## config.mk

```make
export PLATFORM = ihp-sg13g2
export DESIGN_NAME = sram_ctrl
export DESIGN_NICKNAME = d
export VERILOG_FILES = /design/src/rtl/sram_ctrl.sv
export SDC_FILE = /design/constraint.sdc
export NUM_CORES = 1
export LEC_CHECK = 0
export BUFFER_PORTS_ARGS = -buffer_cell sg13g2_buf_2
export CORE_UTILIZATION = 45
export CTS_CLUSTER_SIZE = 6
export DETAILED_ROUTE_END_ITERATION = 6
export PLACE_DENSITY_LB_ADDON = 0.12
export SYNTH_ARGS = -nofsm -noshare
export SYNTH_HDL_FRONTEND = slang
export SYNTH_SLANG_ARGS = --single-unit
export TNS_END_PERCENT = 10
```

## constraint.sdc

```tcl
create_clock -name clk -period 1.7 [get_ports clk]
set_input_delay 0.34 -clock clk [delete_from_list [all_inputs] [get_ports clk]]
set_output_delay 0.34 -clock clk [all_outputs]
set_load 0.1 [all_outputs]
```

## src/rtl/sram_ctrl.sv

```systemverilog
// 32-bit bus to 16-bit asynchronous SRAM controller; each word is two sequenced halfword cycles.
// Optional address error reporting is enabled by defining SRAM_CTRL_ERR_EN.
module sram_ctrl #(
  parameter int unsigned SRAM_AW    = 18,
  parameter int unsigned ACC_CYCLES = 2
) (
  input  logic               clk,
  input  logic               rst_n,
  input  logic               bus_req,
  input  logic               bus_write,
  input  logic [31:0]        bus_addr,
  input  logic [31:0]        bus_wdata,
  input  logic [3:0]         bus_byte_en,
  output logic               bus_ack,
  output logic [31:0]        bus_rdata,
  output logic               bus_err,
  output logic [SRAM_AW-1:0] sram_addr,
  output logic [15:0]        sram_dq_out,
  output logic               sram_dq_oe,
  input  logic [15:0]        sram_dq_in,
  output logic               sram_ce_n,
  output logic               sram_oe_n,
  output logic               sram_we_n,
  output logic               sram_lb_n,
  output logic               sram_ub_n
);

  localparam int unsigned WaW     = SRAM_AW - 1;
  localparam logic [3:0]  AccLast = 4'(ACC_CYCLES - 1);

  typedef enum logic [2:0] {StIdle, StSetup, StAccess, StHold, StDone} state_e;

  state_e           state_q, state_d;
  logic             half_q, half_d;
  logic [3:0]       cnt_q, cnt_d;
  logic             write_q, err_q;
  logic [WaW-1:0]   waddr_q;
  logic [31:0]      wdata_q;
  logic [3:0]       be_q;
  logic [31:0]      rdata_d;

  logic             accept, req_err;
  logic             cur_write, cur_err;
  logic [WaW-1:0]   cur_waddr;
  logic [31:0]      cur_wdata;
  logic [3:0]       cur_be;
  logic [1:0]       sel_be;
  logic             active_d;

  logic               ce_n_d, oe_n_d, we_n_d, lb_n_d, ub_n_d, dq_oe_d, ack_d, err_d;
  logic [SRAM_AW-1:0] addr_d;
  logic [15:0]        dq_out_d;

`ifdef SRAM_CTRL_ERR_EN
  assign req_err = (bus_addr[31:SRAM_AW+1] != '0) || (bus_addr[1:0] != 2'b00);
`else
  // Out-of-range and misaligned addresses simply alias into the SRAM.
  logic unused_addr;
  assign unused_addr = ^{bus_addr[31:SRAM_AW+1], bus_addr[1:0]};
  assign req_err     = 1'b0;
`endif

  assign accept = (state_q == StIdle) && bus_req;

  // Request fields as seen by the next cycle; needed because outputs are registered.
  assign cur_write = accept ? bus_write              : write_q;
  assign cur_waddr = accept ? bus_addr[SRAM_AW:2]    : waddr_q;
  assign cur_wdata = accept ? bus_wdata              : wdata_q;
  assign cur_be    = accept ? bus_byte_en            : be_q;
  assign cur_err   = accept ? req_err                : err_q;

  always_comb begin
    state_d = state_q;
    half_d  = half_q;
    cnt_d   = cnt_q;
    rdata_d = bus_rdata;
    unique case (state_q)
      StIdle: begin
        if (bus_req) begin
          half_d = 1'b0;
          if (req_err) begin
            state_d = StDone;
            rdata_d = '0;
          end else if (!bus_write || (bus_byte_en[1:0] != 2'b00)) begin
            state_d = StSetup;
          end else if (bus_byte_en[3:2] != 2'b00) begin
            state_d = StSetup;
            half_d  = 1'b1;
          end else begin
            state_d = StDone;
          end
        end
      end
      StSetup: begin
        state_d = StAccess;
        cnt_d   = AccLast;
      end
      StAccess: begin
        if (cnt_q != 4'd0) begin
          cnt_d = cnt_q - 4'd1;
        end else if (write_q) begin
          state_d = StHold;
        end else begin
          if (half_q) rdata_d[31:16] = sram_dq_in;
          else        rdata_d[15:0]  = sram_dq_in;
          if (!half_q) begin
            state_d = StSetup;
            half_d  = 1'b1;
          end else begin
            state_d = StDone;
          end
        end
      end
      StHold: begin
        if (!half_q && (be_q[3:2] != 2'b00)) begin
          state_d = StSetup;
          half_d  = 1'b1;
        end else begin
          state_d = StDone;
        end
      end
      StDone:  state_d = StIdle;
      default: state_d = StIdle;
    endcase
  end

  // Pin values for the next cycle, decoded from the next state so every pin is a flop.
  always_comb begin
    active_d = (state_d == StSetup) || (state_d == StAccess) || (state_d == StHold);
    sel_be   = half_d ? cur_be[3:2] : cur_be[1:0];
    ce_n_d   = !active_d;
    oe_n_d   = !((state_d == StAccess) && !cur_write);
    we_n_d   = !((state_d == StAccess) && cur_write);
    dq_oe_d  = active_d && cur_write;
    lb_n_d   = active_d ? (cur_write ? !sel_be[0] : 1'b0) : 1'b1;
    ub_n_d   = active_d ? (cur_write ? !sel_be[1] : 1'b0) : 1'b1;
    addr_d   = active_d ? {cur_waddr, half_d} : sram_addr;
    dq_out_d = (active_d && cur_write) ? (half_d ? cur_wdata[31:16] : cur_wdata[15:0])
                                       : sram_dq_out;
    ack_d    = (state_d == StDone);
    err_d    = ack_d && cur_err;
  end

  always_ff @(posedge clk or negedge rst_n) begin
    if (!rst_n) begin
      state_q     <= StIdle;
      half_q      <= 1'b0;
      cnt_q       <= 4'd0;
      write_q     <= 1'b0;
      err_q       <= 1'b0;
      waddr_q     <= '0;
      wdata_q     <= '0;
      be_q        <= '0;
      bus_rdata   <= '0;
      bus_ack     <= 1'b0;
      bus_err     <= 1'b0;
      sram_addr   <= '0;
      sram_dq_out <= '0;
      sram_dq_oe  <= 1'b0;
      sram_ce_n   <= 1'b1;
      sram_oe_n   <= 1'b1;
      sram_we_n   <= 1'b1;
      sram_lb_n   <= 1'b1;
      sram_ub_n   <= 1'b1;
    end else begin
      state_q     <= state_d;
      half_q      <= half_d;
      cnt_q       <= cnt_d;
      if (accept) begin
        write_q <= bus_write;
        err_q   <= req_err;
        waddr_q <= bus_addr[SRAM_AW:2];
        wdata_q <= bus_wdata;
        be_q    <= bus_byte_en;
      end
      bus_rdata   <= rdata_d;
      bus_ack     <= ack_d;
      bus_err     <= err_d;
      sram_addr   <= addr_d;
      sram_dq_out <= dq_out_d;
      sram_dq_oe  <= dq_oe_d;
      sram_ce_n   <= ce_n_d;
      sram_oe_n   <= oe_n_d;
      sram_we_n   <= we_n_d;
      sram_lb_n   <= lb_n_d;
      sram_ub_n   <= ub_n_d;
    end
  end

endmodule

```

==> impl_metrics.ini, run 1 <==
[run_status]
status = finished with violations
violations = fanout limit

[yosys]
synth-seq-area-share_pct = 67.5
post-synth-top-count-cell = dfrbpq_1
syn_avg_cell_area_um2 = 27.8
syn_nets = 443
synth_top_cell_by_area = dfrbpq_1
ys_types = 24
synth_commonest_cells = dfrbpq_1 (136), mux2_1 (134), inv_1 (14)
synth-seq-cells = 136
synth_flop_cell = dfrbpq_1
yosysTopAreaCellShare_pct = 67.5
netlist_area_um2 = 9860
yosysWarnings = 1
postSynthCellCount = 355
synthTopCellsByArea = dfrbpq_1 (68%), mux2_1 (25%), buf_2 (0.83%)

[power_and_ir_drop]
switchingPower_mw = 5.70
seq_power_share_pct = 40.1
p_leak_nw = 624
p_per_area_nw_per_um2 = 1330
power.share.clock_pct = 22.6
share_comb_of_total_power_pct = 37.3
totalPowerFinal_mw = 17.4
swShare_pct = 32.8
ir_worst_vdd_uv = 15700
p_int_mw = 11.7

[cts]
clk_pin_slew_ns = 0.03
clock_sinks = 136
worstSkewPairLatency_ns = 0.36
root_buffer = buf_8
clk_path_buf_depth = 3
cts_tree = built
postCtsSetupBuffers = 0
cts-resized-gates = 0
cts_max_level = 5
cts_hold_buf = 0
cts_made_buffers = 49

[global_route]
antenna_found_initial = 0
gr-total-overflow = 0
grt_max_degree = 17
grt_pass1_vias = 3946
use_metal2_pct = 19.0
busiest_layer = Metal2
grt_use_metal4_pct = 0
track_usage_pct = 7.54
grt_pass1_wl_mm = 28.3
use_metal3_pct = 12.0

[setup_path]
regToRegSetupSlack_ns = 0.22
critPathMaxStageDelay_ns = 0.21
cpMostUsedCell = nor2b_1
worstPathCellList = or3_1 -> nor4_1 -> nor2b_1 -> nor2b_1 -> buf_2 -> mux2_1
worstPathRequired_ns = 1.94
worstPathArrival_ns = 1.72
cp_slowest_cell = nor2b_1
reg2reg_depth = 6
cp_max_fo = 8
worstSetupPathType = reg2reg
crit_path_end_kind = register
r2r_start = cnt_q[0]
crit_start = cnt_q[0]
start_kind = register

[finish]
stdcell_count = 598
drive_above_1_share_pct = 36.0
syn_to_final_growth_pct = 32.7
fillers = 998
fin_area_um2 = 13100
layout.nets = 680
antenna_cells = 0

[sta]
drv_fanout = 1
post-route-period-util_pct = 87.1
final-setup-viol-count = 0
rsz0062_at_grt = no
worstMarginPinSlew_ns = 0.255
fin_crit_ns = 1.48
clock.fmax_mhz = 675
maxSlewHeadroom_pct = 89.8
fin_setup_tns_ns = 0
clock_skew_ns = 0.00953
report.final.slew_viol_count = 0
holdWs_ns = 0.176
finalHoldViolations = 0

[die]
rows = 38
core_um2 = 21200
io_pins = 162
start_util_pct = 46.6
tap_cells = 0
die_area_um2 = 33500
die_w_um = 183
die_y_um = 183

[routing]
drc_errors = 0
drt_iter0_drc = 123
wl_mm = 18.2
antenna_left = 0
viasPerCell = 5.66
routed-via-count = 3382
wl_per_cell_um = 30.5
dr.pass1.iters = 4

[hold_path]
worst_hold_path_type = in2reg
hold_start = sram_dq_in[0]
whs_path_depth = 2

[placed_design]
port_buffers = 146
place_congestion = 0.533
placed_cells = 541
placed_cell_area_um2 = 11500
hpwl_mm = 14.0

[job]
cap_violations = 0
[state kept, by name, summed over array words and instances (netlist names)]
| name | cells |
|---|---|
| write_q | 1 |
| half_q | 1 |
| bus_err | 1 |
| sram_dq_oe | 1 |
| state_q | 2 |
| bus_ack | 1 |
| cnt_q | 4 |
| err_q | 1 |
| sram_addr | 18 |
| sram_dq_out | 16 |
| sram_oe_n | 1 |
| sram_lb_n | 1 |
| sram_ub_n | 1 |
| bus_rdata | 32 |
| sram_we_n | 1 |
| wdata_q | 32 |
| be_q | 4 |
| sram_ce_n | 1 |
| waddr_q | 17 |
[logic make-up after synthesis]
logic type             after synthesis  synth area share [%]
AO/OA/AOI/OAI                       16                  1.56
buffers and inverters               30                  2.43
flip-flops                         136                  67.5
multiplexers                       134                  24.7
AND/OR/NAND/NOR                     39                  3.81
[cell usage in the layout, fill, tap and decap left out, types with 6 or more instances in the layout]
cell type  synthesis  final
o21ai_1            6      6
buf_2              9    160
inv_1             14     22
buf_16             0     17
dfrbpq_1         136    136
a21oi_1            8      8
buf_8              1     35
and2_1             8      8
mux2_1           134    134
buf_1              4     38
nor2_1             6      6
[power by group through the flow]
| stage | sequential, mW | clock, mW | combinational, mW |
|---|---|---|---|
| after floorplan | 9.54 | 0 | 2.53 |
| after global placement | 6.97 | 0 | 6.48 |
| after detailed placement | 7.00 | 0 | 6.56 |
| after CTS | 6.99 | 3.97 | 6.56 |
| after global routing | 7.08 | 4.14 | 6.83 |
| final | 6.96 | 3.92 | 6.48 |
[worst max-delay path: cells and delay by family (launching register included)]
kind | cells | cell delay (ns)
buffers and inverters | 1 | 0.20
DFF | 1 | 0.19
muxes | 1 | 0.19
and+or+nand+nor | 4 | 0.77
[layer usage]
| layer | share of wire (%) | vias up | wire length [um] |
|---|---|---|---|
| Metal1 | - | 1842 | - |
| Metal2 | 56 | 1527 | 10200 |
| Metal3 | 44 | 13 | 7990 |
| Metal4 | 0.33 | 0 | 60 |
| Metal5 | 0 | - | 0 |
[final timing paths]
| path | endpoint |
|---|---|
| setup / recovery | bus_rdata[14] |
| hold / removal | bus_rdata[0] |
| setup reg to reg | bus_rdata[14] |
| hold reg to reg | err_q |
| max in group asynchronous | waddr_q[12] |
| min in group asynchronous | bus_rdata[25] |
[layout make-up]
| cell class | instances | area (um^2) | area share [%] |
|---|---|---|---|
| sequential | 136 | 6660 | 50.9 |
| multi-input combinational | 189 | 2960 | 22.6 |
| timing repair buffer | 202 | 1830 | 14.0 |
| clock buffer | 49 | 1500 | 11.5 |
| inverter | 14 | 76.2 | 0.582 |
| clock inverter | 8 | 43.5 | 0.333 |
[through the flow]
step | util, % | worst slack (ns)
CTS | 61.8 | 0.100
finish | 61.8 | 0.219
floorplan | - | 0.115
global placement | 54.5 | 0.0353
detailed placement | 54.5 | 0.00709
global route | 61.8 | 0.0761
(Power assumes the default switching activity.)
==> run 2, diff against run 1 <==
--- a/config.mk
+++ b/config.mk
@@ -7,6 +7,7 @@
 export LEC_CHECK = 0
 export BUFFER_PORTS_ARGS = -buffer_cell sg13g2_buf_2
 export CORE_UTILIZATION = 45
+export CTS_BUF_LIST = sg13g2_buf_4
 export CTS_CLUSTER_SIZE = 6
 export DETAILED_ROUTE_END_ITERATION = 6
 export PLACE_DENSITY_LB_ADDON = 0.12
==> impl_metrics.ini, run 2 (synthesis results as in run 1) <==
[run_status]
status = finished with violations
violations = fanout limit

[power_and_ir_drop]
p_per_area_nw_per_um2 = 1240
ir_worst_vdd_uv = 12000
p_leak_nw = 646

[finish]
drive_above_1_share_pct = 36.0
antenna_cells = 0
final_cell_mix = buf_2 (160), dfrbpq_1 (136), mux2_1 (134)
layout.cells.most_common = buf_2
reg.largest.list = bus_rdata (32), wdata_q (32), sram_addr (18)
layout.nets = 680
syn_to_final_growth_pct = 24.6
fillers = 1058
stdcell_count = 598

[cts]
clk_pin_slew_ns = 0.04
worstSkewPairLatency_ns = 0.38
cts_tree = built
clock_sinks = 136
postCtsSetupBuffers = 0
root_buffer = buf_4
cts_max_level = 5
clk_path_buf_depth = 3
cts_made_buffers = 49

[die]
die_w_um = 183
rows = 38
die_area_um2 = 33500
die_y_um = 183
core_um2 = 21200
tap_cells = 0
start_util_pct = 46.6
io_pins = 162

[setup_path]
regToRegSetupSlack_ns = 0.22
worstPathArrival_ns = 1.73
worstPathCellList = or3_1 -> nor4_1 -> nor2b_1 -> nor2b_1 -> buf_2 -> mux2_1
cpMostUsedCell = nor2b_1
crit_path_end_kind = register
path_buf_inv = 1
reg2reg_depth = 6
cp_top_family = simple AND/OR/NAND/NOR gates
r2r_end = bus_rdata[14]
cp_max_fo = 8
r2r_start = cnt_q[0]
cp_slowest_cell = nor2b_1
worstPathRequired_ns = 1.95
critPathMaxStageDelay_ns = 0.21
worstSetupPathType = reg2reg
start_kind = register

[sta]
final-setup-viol-count = 0
fin_setup_tns_ns = 0
clock_skew_ns = 0.00859
clock.fmax_mhz = 675
post-route-period-util_pct = 87.1
holdWs_ns = 0.161
report.final.slew_viol_count = 0
drv_fanout = 1
worstMarginPinSlew_ns = 0.257
fin_crit_ns = 1.48
maxSlewHeadroom_pct = 89.8
rsz0062_at_grt = no
finalHoldViolations = 0

[routing]
routed-via-count = 3378
drc_errors = 0
drt_iter0_drc = 122
wl_per_cell_um = 30.5
antenna_left = 0
wl_mm = 18.2
viasPerCell = 5.65
dr.pass1.iters = 4

[hold_path]
whs_endpoint = bus_rdata[12]
hold_start = sram_dq_in[12]
worst_hold_path_type = in2reg
whs_path_depth = 2

[global_route]
track_usage_pct = 7.45
grt_max_degree = 17
grt_pass1_vias = 3951
antenna_found_initial = 0
gr-total-overflow = 0
grt_pass1_wl_mm = 28.2

[placed_design]
placed_cells = 541
hpwl_mm = 14.0
port_buffers = 146
place_congestion = 0.533

[job]
cap_violations = 0
## run 2: layout make-up
type	instances	area, um^2	area share, %
inverters	14	76.2	0.620
clock inverters	8	43.5	0.354
clock buffers	49	711	5.79
repair buffers	202	1830	14.9
multi-input cells	189	2960	24.1
flip-flops and latches	136	6660	54.2
## run 2: power breakdown
part,internal (mW),switching (mW)
Combinational,2.33,4.15
Sequential,6.52,0.427
Clock,1.06,0.804
Total,9.91,5.38
## run 2: metrics by stage
stage / utilization [%] / setup slack [ns] / power, mW / area, um^2
floorplan: - / 0.115 / 12.1 / 9860
global placement: 54.5 / 0.0353 / 13.4 / 11500
detailed placement: 54.5 / 0.00709 / 13.6 / 11500
CTS: 58.1 / 0.102 / 15.4 / 12300
global route: 58.1 / 0.0909 / 16.0 / 12300
finish: 58.1 / 0.219 / 15.3 / 12300
## run 2: worst register-to-register path, delay by kind of cell (launching register included)
kind / cells / stage delay (ns)
buffers and inverters: 1 / 0.20
AND/OR/NAND/NOR: 4 / 0.77
flip-flops: 1 / 0.19
multiplexers: 1 / 0.19
## run 2: routing by layer
| layer | share of wire, % | vias up | GRT usage, % | wire length (um) |
|---|---|---|---|---|
| Metal5 | 0 | - | 0 | 0 |
| Metal4 | 0.22 | 0 | 0 | 40 |
| Metal3 | 44 | 8 | 11.9 | 8070 |
| Metal2 | 56 | 1536 | 18.6 | 10100 |
| Metal1 | - | 1834 | - | - |
## run 2: worst max-delay path by stage
stage / start / endpoint / slack [ns] / cells past startpoint
finish: cnt_q[0] / bus_rdata[14] / 0.22 / 6
global route: cnt_q[0] / sram_dq_out[8] / 0.09 / 7
CTS: cnt_q[0] / sram_dq_out[15] / 0.10 / 7
detailed placement: bus_req / sram_dq_out[14] / 0.007 / 8
global placement: bus_req / sram_dq_out[14] / 0.04 / 8
floorplan: bus_ack / sram_dq_out[0] / 0.11 / 7
## run 2: what timing repair did
item / CTS / global route
gates resized for setup: 0 / 1
hold buffers: 0 / 0
endpoints found under the setup margin: 0 / 1
==> run 3, diff against run 2 <==
--- a/config.mk
+++ b/config.mk
@@ -5,6 +5,7 @@
 export SDC_FILE = /design/constraint.sdc
 export NUM_CORES = 1
 export LEC_CHECK = 0
+export ABC_AREA = 1
 export BUFFER_PORTS_ARGS = -buffer_cell sg13g2_buf_2
 export CORE_UTILIZATION = 45
 export CTS_BUF_LIST = sg13g2_buf_4
==> impl_metrics.ini, run 3 <==
[run_status]
status = finished with violations
violations = fanout limit

[global_route]
antenna_found_initial = 0
track_usage_pct = 8.04
grt_max_degree = 17
grt_pass1_wl_mm = 32.7
gr-total-overflow = 0
grt_pass1_vias = 4873

[sta]
setup_ws_ns = 0.294
fin_crit_ns = 1.41
drv_fanout = 1
clock.fmax_mhz = 711
finalHoldViolations = 0
rsz0062_at_grt = no
worstMarginPinSlew_ns = 0.289
holdWs_ns = 0.146
final-setup-viol-count = 0
maxSlewHeadroom_pct = 88.5
clock_skew_ns = 0.00950
fin_setup_tns_ns = 0
report.final.slew_viol_count = 0
post-route-period-util_pct = 82.7

[routing]
drc_errors = 0
viasPerCell = 5.49
wl_mm = 21.0
antenna_left = 0
wl_per_cell_um = 25.6
drt_iter0_drc = 169
routed-via-count = 4482
dr.pass1.iters = 4

[die]
io_pins = 162
die_y_um = 189
rows = 40
start_util_pct = 46.0
die_area_um2 = 35700
core_um2 = 23200
tap_cells = 0
die_w_um = 189

[finish]
layout.nets = 899
final_cell_mix = buf_2 (155), nand2_1 (153), dfrbpq_1 (136)
reg.largest.list = bus_rdata (32), wdata_q (32), sram_addr (18)
fin_util_pct = 55.5
drive_above_1_share_pct = 29.9
antenna_cells = 0
fin_area_um2 = 12800
layout.cells.most_common = buf_2
syn_to_final_growth_pct = 20.6

[power_and_ir_drop]
ir_worst_vdd_uv = 10200
p_per_area_nw_per_um2 = 1170
p_leak_nw = 715

[yosys]
yosysWarnings = 1
syn_nets = 665
netlist_area_um2 = 10600
synthTopCellsByArea = dfrbpq_1 (63%), nand2_1 (10%), o21ai_1 (6.5%)
synth_commonest_cells = nand2_1 (153), dfrbpq_1 (136), o21ai_1 (76)
post-synth-top-count-cell = nand2_1
ys_types = 21
syn_avg_cell_area_um2 = 18.5
synth_top_cell_by_area = dfrbpq_1
synth-seq-cells = 136
synth-seq-area-share_pct = 62.6
postSynthCellCount = 577
yosysTopAreaCellShare_pct = 62.6
synth_flop_cell = dfrbpq_1

[cts]
cts_max_level = 5
worstSkewPairLatency_ns = 0.39
clk_pin_slew_ns = 0.04
cts-resized-gates = 0
cts_made_buffers = 49
cts_tree = built
cts_hold_buf = 0
root_buffer = buf_4
clock_sinks = 136
postCtsSetupBuffers = 0
clk_path_buf_depth = 3

[setup_path]
cp_max_fo = 8
regToRegSetupSlack_ns = 0.29
worstSetupPathType = reg2reg
start_kind = register
worstPathRequired_ns = 1.97
crit_path_end_kind = register
worstPathArrival_ns = 1.68

[placed_design]
placed_cell_area_um2 = 12100
port_buffers = 146
hpwl_mm = 15.9
pre_cts_ws_ns = 0.0664
place_congestion = 0.558

[hold_path]
worst_hold_path_type = in2reg

[job]
cap_violations = 0
run 3: logic make-up (layout without fill, tap and decap cells):
kind of cell,count (synthesis),after routing,share of synthesized area [%]
AO/OA/AOI/OAI,81,81,7.04
buffers and inverters,103,343,7.84
flip-flops,136,136,62.6
multiplexers,33,33,5.62
AND/OR/NAND/NOR,224,224,16.9
run 3: per-stage QoR:
| step | power (mW) | cells |
|---|---|---|
| 2_1_floorplan | 11.8 | 577 |
| 3_3_place_gp | 13.0 | 759 |
| 5_1_grt | 15.7 | 817 |
| 3_5_place_dp | 13.1 | 760 |
| 4_1_cts | 15.1 | 817 |
| 6_report | 15.0 | 817 |
run 3: layout make-up:
type	instances	area, um^2
Fill cell	1309	10300
Sequential cell	136	6660
Multi-Input combinational cell	338	3150
Timing Repair Buffer	212	1870
Clock buffer	49	711
Inverter	74	406
Clock inverter	8	43.5
run 3: power breakdown:
| group | total (mW) | internal [mW] | switching (mW) |
|---|---|---|---|
| logic | 6.24 | 1.66 | 4.58 |
| registers | 6.83 | 6.42 | 0.405 |
| clock network | 1.90 | 1.06 | 0.839 |
run 3: metal layers:
| metal | GRT usage (%) | wire length (um) |
|---|---|---|
| Metal3 | 12.9 | 9210 |
| Metal5 | 0 | 0 |
| Metal4 | 0.0751 | 201 |
| Metal2 | 20.0 | 11500 |
run 3: worst max-delay path: stages (launching register included):
cell and delay (ns):
dfrbpq_1 0.20, nor2_2 0.08, nand2_1 0.22, buf_2 0.18, buf_1 0.15, buf_1 0.12, mux2_1 0.15, nand2_1 0.05
nand2_1 0.04, nand2_1 0.06, nand2_2 0.03
run 3: final timing paths:
kind,startpoint,endpoint,cells after the start
worst max-delay path,bus_ack,sram_dq_out[14],10
worst min-delay path,sram_dq_in[8],bus_rdata[24],3
worst max register to register,bus_ack,sram_dq_out[14],10
worst min register to register,err_q,err_q,1
max in group asynchronous,rst_n,sram_addr[12],4
min in group asynchronous,rst_n,sram_dq_out[8],2
